**src/rtl/wb_port_arbiter.sv**
```systemverilog
`default_nettype none
// ============================================================================
//  Module      : wb_port_arbiter
//  Description : Two-port register-file write-back arbiter. It grants either
//                the ALU or the memory (load) write-back request, steers the
//                winner through a 32-bit 2:1 mux, and registers the write
//                (latency 1). Ties are broken round robin, and the memory port
//                wins the first tie after reset. Cycles with both ports
//                requesting are counted in a saturating 8-bit counter.
//  Options     : WBARB_R0_DROP_EN - when defined, a granted transfer whose
//                destination is r0 is accepted but does not write.
//  Revision    : 1.0 - initial release
// ============================================================================
module wb_port_arbiter (
  input  logic        clk,
  input  logic        reset,
  // ALU write-back port
  input  logic        i_a_valid,
  output logic        o_a_ready,
  input  logic [4:0]  i_a_rd,
  input  logic [31:0] i_a_data,
  // memory (load) write-back port
  input  logic        i_m_valid,
  output logic        o_m_ready,
  input  logic [4:0]  i_m_rd,
  input  logic [31:0] i_m_data,
  // pipeline freeze
  input  logic        i_stall,
  // register-file write port
  output logic        o_wr_en,
  output logic [4:0]  o_wr_addr,
  output logic [31:0] o_wr_data,
  output logic        o_sel,
  output logic [7:0]  o_conflict_cnt
);

  typedef enum logic [0:0] {
    ST_IDLE  = 1'b0,
    ST_ISSUE = 1'b1
  } state_t;

  localparam logic [7:0] c_CNT_MAX = 8'hFF;
  localparam logic [4:0] c_R0      = 5'd0;

  state_t      r_state;
  logic        r_last_gnt_m;   // 1: most recent grant went to memory port
  logic        r_wr_en;
  logic [4:0]  r_wr_addr;
  logic [31:0] r_wr_data;
  logic        r_sel;
  logic [7:0]  r_conflict_cnt;

  logic        w_grant_ok;
  logic        w_both;
  logic        w_a_grant;
  logic        w_m_grant;
  logic        w_xfer;
  logic [4:0]  w_rd;
  logic [31:0] w_data;
  logic        w_write;

  // Grant decode: single requester wins outright, ties go to the port that
  // did not win last time; reset and stall suppress all grants.
  always_comb begin
    w_grant_ok = !reset && !i_stall;
    w_both     = i_a_valid && i_m_valid;
    w_a_grant  = w_grant_ok && i_a_valid && (!i_m_valid || r_last_gnt_m);
    w_m_grant  = w_grant_ok && i_m_valid && (!i_a_valid || !r_last_gnt_m);
    w_xfer     = w_a_grant || w_m_grant;
  end

  // 32-bit 2:1 write-back mux steered by the memory grant.
  always_comb begin
    w_rd   = w_m_grant ? i_m_rd   : i_a_rd;
    w_data = w_m_grant ? i_m_data : i_a_data;
  end

  // Decide whether the accepted transfer actually writes the register file.
`ifdef WBARB_R0_DROP_EN
  always_comb begin
    w_write = w_xfer && (w_rd != c_R0);
  end
`else
  always_comb begin
    w_write = w_xfer;
  end
`endif

  // Issue FSM with registered write port; non-issuing cycles hold address,
  // data and select so the register file sees stable values.
  always_ff @(posedge clk or posedge reset) begin
    if (reset) begin
      r_state      <= ST_IDLE;
      r_last_gnt_m <= 1'b0;
      r_wr_en      <= 1'b0;
      r_wr_addr    <= 5'd0;
      r_wr_data    <= 32'd0;
      r_sel        <= 1'b0;
    end else begin
      if (w_xfer) begin
        r_last_gnt_m <= w_m_grant;
      end
      case (r_state)
        ST_IDLE: begin
          if (w_write) begin
            r_state   <= ST_ISSUE;
            r_wr_en   <= 1'b1;
            r_wr_addr <= w_rd;
            r_wr_data <= w_data;
            r_sel     <= w_m_grant;
          end else begin
            r_state   <= ST_IDLE;
            r_wr_en   <= 1'b0;
          end
        end
        ST_ISSUE: begin
          if (w_write) begin
            r_state   <= ST_ISSUE;
            r_wr_en   <= 1'b1;
            r_wr_addr <= w_rd;
            r_wr_data <= w_data;
            r_sel     <= w_m_grant;
          end else begin
            r_state   <= ST_IDLE;
            r_wr_en   <= 1'b0;
          end
        end
        default: begin
          r_state <= ST_IDLE;
          r_wr_en <= 1'b0;
        end
      endcase
    end
  end

  // Saturating count of cycles where both ports request, stall or not.
  always_ff @(posedge clk or posedge reset) begin
    if (reset) begin
      r_conflict_cnt <= 8'd0;
    end else if (w_both && (r_conflict_cnt != c_CNT_MAX)) begin
      r_conflict_cnt <= r_conflict_cnt + 8'd1;
    end
  end

  // Drive outputs.
  always_comb begin
    o_a_ready      = w_a_grant;
    o_m_ready      = w_m_grant;
    o_wr_en        = r_wr_en;
    o_wr_addr      = r_wr_addr;
    o_wr_data      = r_wr_data;
    o_sel          = r_sel;
    o_conflict_cnt = r_conflict_cnt;
  end

endmodule
`default_nettype wire
```
**config.mk**
```make
export PLATFORM = ihp-sg13g2
export DESIGN_NAME = wb_port_arbiter
export DESIGN_NICKNAME = d
export VERILOG_FILES = /design/src/rtl/wb_port_arbiter.sv
export SDC_FILE = /design/constraint.sdc
export NUM_CORES = 1
export LEC_CHECK = 0
export ABC_CLOCK_PERIOD_IN_PS = 1800
export BUFFER_PORTS_ARGS = -buffer_cell sg13g2_buf_1
export CAP_MARGIN = 20
export CORE_ASPECT_RATIO = 0.5
export CORE_MARGIN = 22
export CORE_UTILIZATION = 47
export DETAILED_ROUTE_END_ITERATION = 8
export MAX_ROUTING_LAYER = Metal4
export PLACE_DENSITY_LB_ADDON = 0.25
export SYNTH_ARGS = -nofsm -noshare
export SYNTH_HDL_FRONTEND = slang
export SYNTH_SLANG_ARGS = --single-unit
```
**constraint.sdc**
```tcl
create_clock -name clk -period 1.8 [get_ports clk]
set_input_delay 0.36 -clock clk [delete_from_list [all_inputs] [get_ports clk]]
set_output_delay 0.36 -clock clk [all_outputs]
set_load 0.05 [all_outputs]
```
# Word level (Yosys, flattened, before mapping)
# Index checks and enable logic that the tools add are counted.
classes:
  addsub: 1
  mul: 0
  div: 0
  order_cmp: 0
  n_eq_ne: 1
  shifts: 0
  n_mux: 6
  n_bitwise: 0
  reduce_logical: 15
op_table:
  columns: ["cell", "count"]
  rows:
  - ["2-to-1 mux 32 bit", 2]
  - ["2-to-1 mux 5 bit", 2]
  - ["adder 8 x 1 -> 8 bit (second input constant)", 1]
  - ["inequality test 8 bit (second input constant)", 1]
  - ["logical AND 1 bit", 7]
  - ["zero test 1 bit", 5]
  - ["logical OR 1 bit", 3]
  - ["2-to-1 mux 1 bit", 2]
totals:
  reg_bits: 48
  latchBits: 0
  ram_bits: 0
  romBits: 0
  input_bits: 79
  word_cells: 29
  mem_count: 0

# Longest topological paths before layout
# Gate-level depths: netlist (run 1).
logic_depth:
  word_depth: 6
  mapped_depth: 7
  depth_no_buf: 5

# Least setup slack after synthesis (run 1)
# Ideal clock, no wire load.
synth_timing:
  path_kind: "input port to output port"
  from: "input port i_stall"
  to: "output port o_m_ready"
  arrival_time_ps: 765
  path_slack_ps: 675
  cell_stages: 4
  n_path_buf: 1
  path_cell_list: "nor2_2 nand3_1 inv_1 buf_2"
synth_between:
  elab_chain_cells: 4
synth_rtl:
  columns: ["item", "line_no", "text"]
  rows:
  - ["start, declared", "28", "input logic i_stall,"]
  - ["zero test 1 bit", "65", "w_grant_ok = !reset && !i_stall;"]
  - ["logical AND 1 bit", "65", null]
  - ["logical AND 1 bit (2 in a row)", "68", "w_m_grant = w_grant_ok && i_m_valid && (!i_a_valid || !r_last_gnt_m);"]
  - ["end, declared", "24", "output logic o_m_ready,"]
# Every way passes these cells.

# Worst setup path after layout (run 1)
layout_timing:
  from: "input port i_a_valid"
  to: "output port o_m_ready"
layout_between:
  elab_chain_cells: 3
layout_rtl:
  columns: ["item", "line_no", "text"]
  rows:
  - ["start, declared", "18", "input logic i_a_valid,"]
  - ["zero test 1 bit", "68", null]
  - ["logical OR 1 bit", "68", null]
  - ["logical AND 1 bit", "68", null]
# Every way passes these cells.

==> results of run 1 <==
==> registers in the layout, indices dropped and copies added (netlist names) <==
register	cells
o_wr_data	32
o_conflict_cnt	8
o_wr_addr	5
o_wr_en	1
r_last_gnt_m	1
==> report_power, final <==
group | switching, W | internal (W) | total, W
sequential | 0.0000979 | 0.00163 | 0.00173
clock | 0.000210 | 0.000185 | 0.000395
combinational | 0.000543 | 0.000191 | 0.000734
total | 0.000851 | 0.00201 | 0.00286
==> worst max-delay path, stage by stage <==
cell and delay (ns):
buf_1 0.10, nand2_1 0.06, nand3_1 0.10, inv_1 0.17, buf_8 0.14
==> logic make-up (layout without fill, tap and decap cells) <==
kind of cell,count (synthesis),after routing,share of synthesized area
simple gates,61,61,0.119
mux,3,3,0.0134
compound gates,82,82,0.201
buf+inv,59,214,0.0977
flops,47,47,0.569
==> metal layers <==
metal   GRT usage  up-vias
Metal1          -     1191
Metal2      0.204      915
Metal3     0.0977       33
Metal4          0        0
Metal5          -        -
==> cell type report <==
| type | count | area, sq um |
|---|---|---|
| sequential | 47 | 2300 |
| timing repair buffer | 161 | 1210 |
| multi-input combinational | 146 | 1350 |
| fill | 472 | 3190 |
| clock inverter | 1 | 5.44 |
| inverter | 43 | 234 |
| clock buffer | 9 | 131 |
==> stage by stage <==
stage,utilization,cell area [sq um],instances
CTS,0.622,5230,407
global route,0.622,5230,407
detailed placement,0.605,5100,397
floorplan,-,4050,252
finish,0.622,5230,407
global placement,0.605,5100,397
==> cells in the final DEF (no fill, tap or decap) <==
cell type	count
buf_8	2
buf_2	5
a21oi_1	42
buf_4	9
nor2_1	6
and3_1	2
nand4_1	2
and4_1	1
a22oi_1	37
nand2_1	43
a21o_1	1
nor3_1	1
dfrbpq_1	47
mux2_1	3
nand3_1	3
o21ai_1	2
nor2_2	1
nand2b_1	2
buf_1	154
inv_1	44
==> final timing paths <==
| path | from | end | slack (ns) | cells after the start |
|---|---|---|---|---|
| setup / recovery | i_a_valid | o_m_ready | 0.52 | 5 |
| hold / removal | o_wr_data[15]$_DFFE_PP0P_ | o_wr_data[15]$_DFFE_PP0P_ | 0.30 | 2 |
| setup reg to reg | r_last_gnt_m$_DFFE_PP0P_ | o_wr_data[18]$_DFFE_PP0P_ | 0.59 | 8 |
| hold reg to reg | o_wr_data[15]$_DFFE_PP0P_ | o_wr_data[15]$_DFFE_PP0P_ | 0.30 | 2 |
| max in group asynchronous | reset | o_conflict_cnt[3]$_DFFE_PP0P_ | 0.97 | 4 |
| min in group asynchronous | reset | o_wr_addr[0]$_DFFE_PP0P_ | 0.54 | 2 |
==> impl_metrics.env, run 1 <==
export IMPL_fin_tns_setup_ns=0
export IMPL_worstPathArrival_ns=0.92
export IMPL_grt_overflow=0
export IMPL_yosys_top_cells_count="dfrbpq_1 (47), inv_1 (43), nand2_1 (43)"
export IMPL_wirelength_um=10200
export IMPL_yosysSeqAreaShare=0.569
export IMPL_synth_cell_type_count=20
export IMPL_routed_top_layer="Metal4"
export IMPL_dr_pass1_iters=4
export IMPL_crit_type="input pin to primary output"
export IMPL_cp_start_kind="input pin"
export IMPL_grtUsageTotal=0.100
export IMPL_area_growth_pct=29.3
export IMPL_drive_gt1_frac=0.0418
export IMPL_yosysWarnings=1
export IMPL_port_buffers=127
export IMPL_cts_setup_buffers=0
export IMPL_required_ns=1.44
export IMPL_max_slew_margin_rel=0.903
export IMPL_yosys_area_top_type="dfrbpq_1"
export IMPL_netlist_area_sq_um=4050
export IMPL_hold_path_class="flop to flop"
export IMPL_grt_pass1_wl_um=15700
export IMPL_status="finished, final reports clean"
export IMPL_ctsHoldBuffers=0
export IMPL_die_h_um=110
export IMPL_fin_skew_ns=0.00275
export IMPL_numCtsBuffers=9
export IMPL_io_pins=128
export IMPL_dp_hpwl_um=8740
export IMPL_cp_end_kind="primary output"
export IMPL_whs_ns=0.299
export IMPL_min_period_ns=1.28
export IMPL_die_area_sq_um=19200
export IMPL_start_util=0.481
export IMPL_antennaDiodeCount=0
export IMPL_final_nets=487
export IMPL_finalCritPeriodShare=0.713
export IMPL_wl_metal2_um=6220
export IMPL_netlist_instances=252
export IMPL_die_x_um=175
export IMPL_avgSynthCellArea_sq_um=16.1
export IMPL_cts_max_level=3
export IMPL_post_drt_wl_per_cell_um=25.0
export IMPL_synth_nets=331
export IMPL_p_leak_nw=220
export IMPL_yosys_area_top_type_share=0.569
export IMPL_post_place_ws_ns=0.310
export IMPL_vias=2139
export IMPL_via_per_inst=5.26
export IMPL_antenna_left=0
export IMPL_grt_pass1_vias=2350
export IMPL_place_gp_congestion=0.756
export IMPL_cts_num_sinks=47
export IMPL_fmax_ghz=0.779
export IMPL_ir_drop_v=0.00371
export IMPL_critPathMaxFanout=7
export IMPL_maxCapViolCount=0
export IMPL_ys_flop_type="dfrbpq_1"
export IMPL_core_sq_um=8420
export IMPL_dr_wl_metal4_um=136
export IMPL_synth_most_common_cell="dfrbpq_1"
export IMPL_cts_tree="built"
export IMPL_insertion_delay_ns=0.22
export IMPL_hold_violations=0
export IMPL_antenna_found_initial=0
export IMPL_yosys_register_bits=47
export IMPL_dr_wl_metal3_um=3820
export IMPL_path_clk_slew_ns=0.04
export IMPL_drc=0
export IMPL_ctsRootBufferMaster="buf_4"
export IMPL_setup_violations=0
export IMPL_drtIter0Drc=103
export IMPL_cts_max_path_buffers=2
export IMPL_p_total_w=0.00286
export IMPL_worst_slack_ns=0.516
export IMPL_synthTopCellsByArea="dfrbpq_1 (57%), a22oi_1 (9.9%), a21oi_1 (9.4%)"
export IMPL_cts_resized=0
export IMPL_maxSlewViolCount=0
export IMPL_rsz0062_at_grt="no"
export IMPL_fp_row_count=17
export IMPL_drv_fanout=0
export IMPL_powerDensity_nw_per_um2=547
export IMPL_nWellTaps=0
export IMPL_grt_max_degree=9
export IMPL_tightest_slew_ns=0.244
No activity file was read; power rests on OpenSTA's default activity.
==> run 2, diff against run 1 <==
--- a/config.mk
+++ b/config.mk
@@ -5,7 +5,7 @@
 export SDC_FILE = /design/constraint.sdc
 export NUM_CORES = 1
 export LEC_CHECK = 0
-export ABC_CLOCK_PERIOD_IN_PS = 1800
+export ABC_CLOCK_PERIOD_IN_PS = 1200
 export BUFFER_PORTS_ARGS = -buffer_cell sg13g2_buf_1
 export CAP_MARGIN = 20
 export CORE_ASPECT_RATIO = 0.5
==> constraint.sdc (replaced) <==
create_clock -name clk -period 1.2 [get_ports clk]
set_input_delay 0.24 -clock clk [delete_from_list [all_inputs] [get_ports clk]]
set_output_delay 0.24 -clock clk [all_outputs]
set_load 0.05 [all_outputs]
==> run 2 against run 1 <==
Against the previous run:
- sequential power is 50% higher
- first-iteration DRC count down 41%
- worst setup slack worse by 0.41 ns
- final area grew 2.1%
- wire length increased by 1.7%
- count of clock-buffer cells in the layout stayed put
- die area unchanged
- clock power up 55%
- critical path depth is 3 higher
==> impl_metrics.env, run 2 (synthesis gave the netlist of run 1 again) <==
export IMPL_drive_gt1_frac=0.0577
export IMPL_min_period_ns=1.10
export IMPL_final_nets=496
export IMPL_die_x_um=175
export IMPL_post_place_ws_ns=-0.177
export IMPL_cp_slowest_cell="dfrbpq_1"
export IMPL_grt_max_degree=9
export IMPL_nWellTaps=0
export IMPL_core_sq_um=8420
export IMPL_ctsRootBufferMaster="buf_4"
export IMPL_wirelength_um=10300
export IMPL_drc=0
export IMPL_cp_start_kind="flop"
export IMPL_max_slew_margin_rel=0.904
export IMPL_ir_drop_v=0.0258
export IMPL_path_clk_slew_ns=0.04
export IMPL_start_util=0.481
export IMPL_hold_violations=0
export IMPL_cts_max_level=3
export IMPL_fillers=476
export IMPL_fin_skew_ns=0.00175
export IMPL_critPathMaxFanout=8
export IMPL_final_common_cell="buf_1"
export IMPL_tightest_slew_ns=0.240
export IMPL_required_ns=1.30
export IMPL_setup_violations=0
export IMPL_maxSlewViolCount=0
export IMPL_grt_pass1_wl_um=16400
export IMPL_largest_reg_flops=32
export IMPL_numCtsBuffers=9
export IMPL_antennaDiodeCount=0
export IMPL_whs_ns=0.172
export IMPL_final_cell_mix="buf_1 (158), dfrbpq_1 (47), nand2_1 (43), a21oi_1 (42), inv_1 (42)"
export IMPL_die_h_um=110
export IMPL_grtUsageTotal=0.105
export IMPL_cts_tree="built"
export IMPL_worstPathArrival_ns=1.20
export IMPL_status="finished, final reports clean"
export IMPL_grt_overflow=0
export IMPL_fmax_ghz=0.910
export IMPL_via_per_inst=5.39
export IMPL_area_growth_pct=31.9
export IMPL_io_pins=128
export IMPL_worst_slack_ns=0.101
export IMPL_maxCapViolCount=0
export IMPL_dr_pass1_iters=7
export IMPL_cts_max_path_buffers=2
export IMPL_dp_hpwl_um=8760
export IMPL_path_delay_family="buffers and inverters"
export IMPL_post_drt_wl_per_cell_um=24.9
export IMPL_vias=2241
export IMPL_cts_num_sinks=47
export IMPL_finalCritPeriodShare=0.916
export IMPL_die_area_sq_um=19200
export IMPL_fp_row_count=17
export IMPL_cp_end_kind="flop"
export IMPL_p_leak_nw=215
export IMPL_rsz0062_at_grt="no"
export IMPL_powerDensity_nw_per_um2=809
export IMPL_port_buffers=127
export IMPL_cp_buffers_inverters=4
export IMPL_drtIter0Drc=61
export IMPL_hold_path_class="input pin to flop"
export IMPL_antenna_left=0
export IMPL_crit_chain="nand2_1 > nand3_1 > inv_2 > buf_8 > buf_2 > buf_4 > a21oi_1 > a22oi_1"
export IMPL_grt_pass1_vias=2430
export IMPL_place_gp_congestion=0.742
export IMPL_antenna_found_initial=0
export IMPL_crit_type="flop to flop"
export IMPL_insertion_delay_ns=0.23
export IMPL_cpPeakStageDelay_ns=0.20
export IMPL_drv_fanout=0
run 2: changes by cell type in the layout (fill, tap and decap cells not counted):
cell,before,now
inv_1,44,42
buf_2,5,6
inv_2,0,2
buf_8,2,3
buf_4,9,12
buf_1,154,158
run 2: area by class of cell:
type                       count  area, sq um  share of cell area
multi-input combinational    146         1350               0.253
sequential                    47         2300               0.431
timing repair buffer         170         1320               0.246
clock buffer                   9          131              0.0244
inverter                      43          238              0.0445
clock inverter                 1         5.44             0.00102
run 2: timing repair:
item / CTS / global route
endpoints found under the setup margin: 6 / 5
resized for setup: 3 / 3
setup buffers: 0 / 0
hold buffers: 0 / 0
run 2: final timing paths:
kind                                          start                         to  slack, ns  depth (start not counted)
setup / recovery           r_last_gnt_m$_DFFE_PP0P_  o_wr_data[13]$_DFFE_PP0P_       0.10                          8
hold / removal                         i_a_data[22]  o_wr_data[22]$_DFFE_PP0P_       0.17                          3
setup reg to reg           r_last_gnt_m$_DFFE_PP0P_  o_wr_data[13]$_DFFE_PP0P_       0.10                          8
hold reg to reg            o_wr_data[1]$_DFFE_PP0P_   o_wr_data[1]$_DFFE_PP0P_       0.30                          2
max in group asynchronous                     reset  o_wr_data[13]$_DFFE_PP0P_       0.57                          4
min in group asynchronous                     reset   o_wr_addr[1]$_DFFE_PP0P_       0.27                          2
run 2: layer usage:
metal,routed length [um],GRT usage,vias up
Metal2,6320,0.213,1001
Metal4,100,0,0
Metal1,-,-,1210
Metal5,0,-,-
Metal3,3930,0.102,30
run 2: metrics by stage:
step	util	total power, W	setup TNS [ns]	instances	cell area [sq um]
2_1_floorplan	-	0.00338	0	252	4050
3_3_place_gp	0.615	0.00371	0	405	5170
3_5_place_dp	0.615	0.00374	-2.36	406	5180
4_1_cts	0.633	0.00435	0	416	5330
5_1_grt	0.635	0.00451	0	416	5340
6_report	0.635	0.00432	0	416	5340
run 2: tightest hold or removal path: cells and delay by family:
kind | cells | cell delay [ns]
buf+inv | 1 | 0.05
compound gates | 1 | 0.05
simple gates | 1 | 0.03
run 2: where the power goes:
group	switching (W)	internal (W)	total, W
clock network	0.000335	0.000278	0.000613
logic	0.000819	0.000296	0.00112
registers	0.000141	0.00245	0.00259
==> run 3, diff against run 2 <==
--- a/config.mk
+++ b/config.mk
@@ -8,9 +8,11 @@
 export ABC_CLOCK_PERIOD_IN_PS = 1200
 export BUFFER_PORTS_ARGS = -buffer_cell sg13g2_buf_1
 export CAP_MARGIN = 20
+export CELL_PAD_IN_SITES_DETAIL_PLACEMENT = 0
+export CELL_PAD_IN_SITES_GLOBAL_PLACEMENT = 1
 export CORE_ASPECT_RATIO = 0.5
 export CORE_MARGIN = 22
-export CORE_UTILIZATION = 47
+export CORE_UTILIZATION = 35
 export DETAILED_ROUTE_END_ITERATION = 8
 export MAX_ROUTING_LAYER = Metal4
 export PLACE_DENSITY_LB_ADDON = 0.25
==> run 3 against run 2 <==
Against the previous run:
- critical path depth fell by 3
- non-clock buffer count increased by 2
- first-iteration DRC count increased by 33%
- utilization down 13 points
- largest power group unchanged
- sequential cell count stayed put
- via count decreased by 0.94%
- wire length increased by 7.6%
- total power increased by 8.3%
==> impl_metrics.env, run 3 (synthesis gave the netlist of run 1 again) <==
export IMPL_cts_num_sinks=47
export IMPL_tightest_slew_ns=0.241
export IMPL_powerDensity_nw_per_um2=848
export IMPL_path_delay_family="buffers and inverters"
export IMPL_place_gp_congestion=0.754
export IMPL_grt_overflow=0
export IMPL_cts_setup_buffers=0
export IMPL_layoutNonFillerInstCount=418
export IMPL_largest_reg_flops=32
export IMPL_drive_gt1_frac=0.0622
export IMPL_path_clk_slew_ns=0.03
export IMPL_setup_violations=0
export IMPL_post_route_cell_area_sq_um=5510
export IMPL_holdPathStages=3
export IMPL_critPathMaxFanout=8
export IMPL_cts_max_path_buffers=2
export IMPL_post_place_ws_ns=0.0720
export IMPL_ctsHoldBuffers=0
export IMPL_die_area_sq_um=23500
export IMPL_hold_start="i_a_data[11]"
export IMPL_die_h_um=120
export IMPL_io_pins=128
export IMPL_grt_pass1_vias=2403
export IMPL_fmax_ghz=0.940
export IMPL_antenna_found_initial=0
export IMPL_status="finished, final reports clean"
export IMPL_cts_resized=0
export IMPL_crit_chain="nand2_1 > nand3_1 > inv_1 > buf_8 > buf_8"
export IMPL_rsz0062_at_grt="no"
export IMPL_r2r_setup_slack_ns=0.25
export IMPL_post_drt_wl_per_cell_um=26.6
export IMPL_r2r_end="o_wr_addr[4]$_DFFE_PP0P_"
export IMPL_via_per_inst=5.31
export IMPL_drv_fanout=0
export IMPL_required_ns=0.96
export IMPL_maxCapViolCount=0
export IMPL_fillers=667
export IMPL_cp_slowest_cell="dfrbpq_1"
export IMPL_die_x_um=196
export IMPL_crit_type="flop to primary output"
export IMPL_min_period_ns=1.06
export IMPL_wirelength_um=11100
export IMPL_grt_pass1_wl_um=16600
export IMPL_worst_slack_ns=0.137
export IMPL_antennaDiodeCount=0
export IMPL_worstPathArrival_ns=0.82
export IMPL_vias=2220
export IMPL_hold_path_class="input pin to flop"
export IMPL_fin_tns_setup_ns=0
export IMPL_numCtsBuffers=9
export IMPL_cp_start_kind="flop"
export IMPL_grtUsageTotal=0.0881
export IMPL_whs_endpoint="o_wr_data[11]$_DFFE_PP0P_"
export IMPL_fp_row_count=19
export IMPL_p_leak_nw=362
export IMPL_dp_hpwl_um=9310
export IMPL_cts_max_level=3
export IMPL_area_growth_pct=36.2
export IMPL_insertion_delay_ns=0.17
export IMPL_core_sq_um=10900
export IMPL_fin_skew_ns=0.00194
export IMPL_final_common_cell="buf_1"
export IMPL_cp_common_cell="buf_8"
export IMPL_cp_num_cells=5
export IMPL_ctsRootBufferMaster="buf_8"
export IMPL_final_cell_mix="buf_1 (157), dfrbpq_1 (47), nand2_1 (43), inv_1 (43), a21oi_1 (42)"
export IMPL_cts_tree="built"
export IMPL_rr_startpoint="r_last_gnt_m$_DFFE_PP0P_"
export IMPL_dr_pass1_iters=4
export IMPL_ff2ff_path_depth=7
export IMPL_postPlaceCellArea_sq_um=5300
export IMPL_cpPeakStageDelay_ns=0.19
export IMPL_maxSlewViolCount=0
export IMPL_finalCritPeriodShare=0.886
export IMPL_drtIter0Drc=81
export IMPL_drc=0
export IMPL_cp_buffers_inverters=3
export IMPL_port_buffers=127
export IMPL_antenna_left=0
export IMPL_cp_end_kind="primary output"
export IMPL_final_nets=498
export IMPL_hold_violations=0
export IMPL_nWellTaps=0
export IMPL_ir_drop_v=0.0135
export IMPL_start_util=0.372
export IMPL_grt_max_degree=9
export IMPL_max_slew_margin_rel=0.904
export IMPL_place_inst=408
==> run 3: layout make-up <==
| cell class | instances | area (sq um) | share of cell area |
|---|---|---|---|
| clock buffer | 9 | 212 | 0.0385 |
| multi-input combinational | 146 | 1350 | 0.245 |
| timing repair buffer | 172 | 1410 | 0.255 |
| sequential | 47 | 2300 | 0.418 |
| clock inverter | 1 | 5.44 | 0.000987 |
| inverter | 43 | 236 | 0.0428 |
==> run 3: per-stage QoR <==
stage,power (W),utilization,hold slack [ns]
2_1_floorplan,0.00338,-,0.344
3_3_place_gp,0.00374,0.486,0.283
3_5_place_dp,0.00377,0.486,0.286
4_1_cts,0.00473,0.506,0.221
5_1_grt,0.00487,0.506,0.221
6_report,0.00468,0.506,0.234
==> run 3: worst max path at each step <==
stage	start	end	slack (ns)
floorplan	o_conflict_cnt[1]$_DFFE_PP0P_	o_conflict_cnt[6]$_DFFE_PP0P_	0.10
global placement	i_a_valid	o_wr_data[4]$_DFFE_PP0P_	0.11
detailed placement	i_a_valid	o_wr_addr[4]$_DFFE_PP0P_	0.07
CTS	r_last_gnt_m$_DFFE_PP0P_	o_m_ready	0.11
global route	r_last_gnt_m$_DFFE_PP0P_	o_m_ready	0.05
finish	r_last_gnt_m$_DFFE_PP0P_	o_m_ready	0.14
==> run 3: worst reg2reg max path: stages (launching register included) <==
cell and delay (ns):
dfrbpq_1 0.19, nand2_1 0.04, nand3_1 0.11, inv_1 0.12, buf_8 0.12, buf_16 0.08, a21oi_1 0.07, a22oi_1 0.09
==> run 3: routing by layer <==
| layer | GRT usage | wire length [um] |
|---|---|---|
| Metal2 | 0.164 | 6360 |
| Metal4 | 0 | 44 |
| Metal5 | - | 0 |
| Metal3 | 0.0971 | 4730 |
==> run 3: power by group <==
part,internal (W),switching (W)
Clock,0.000554,0.000382
Sequential,0.00246,0.000146
Combinational,0.000308,0.000829
Total,0.00332,0.00136
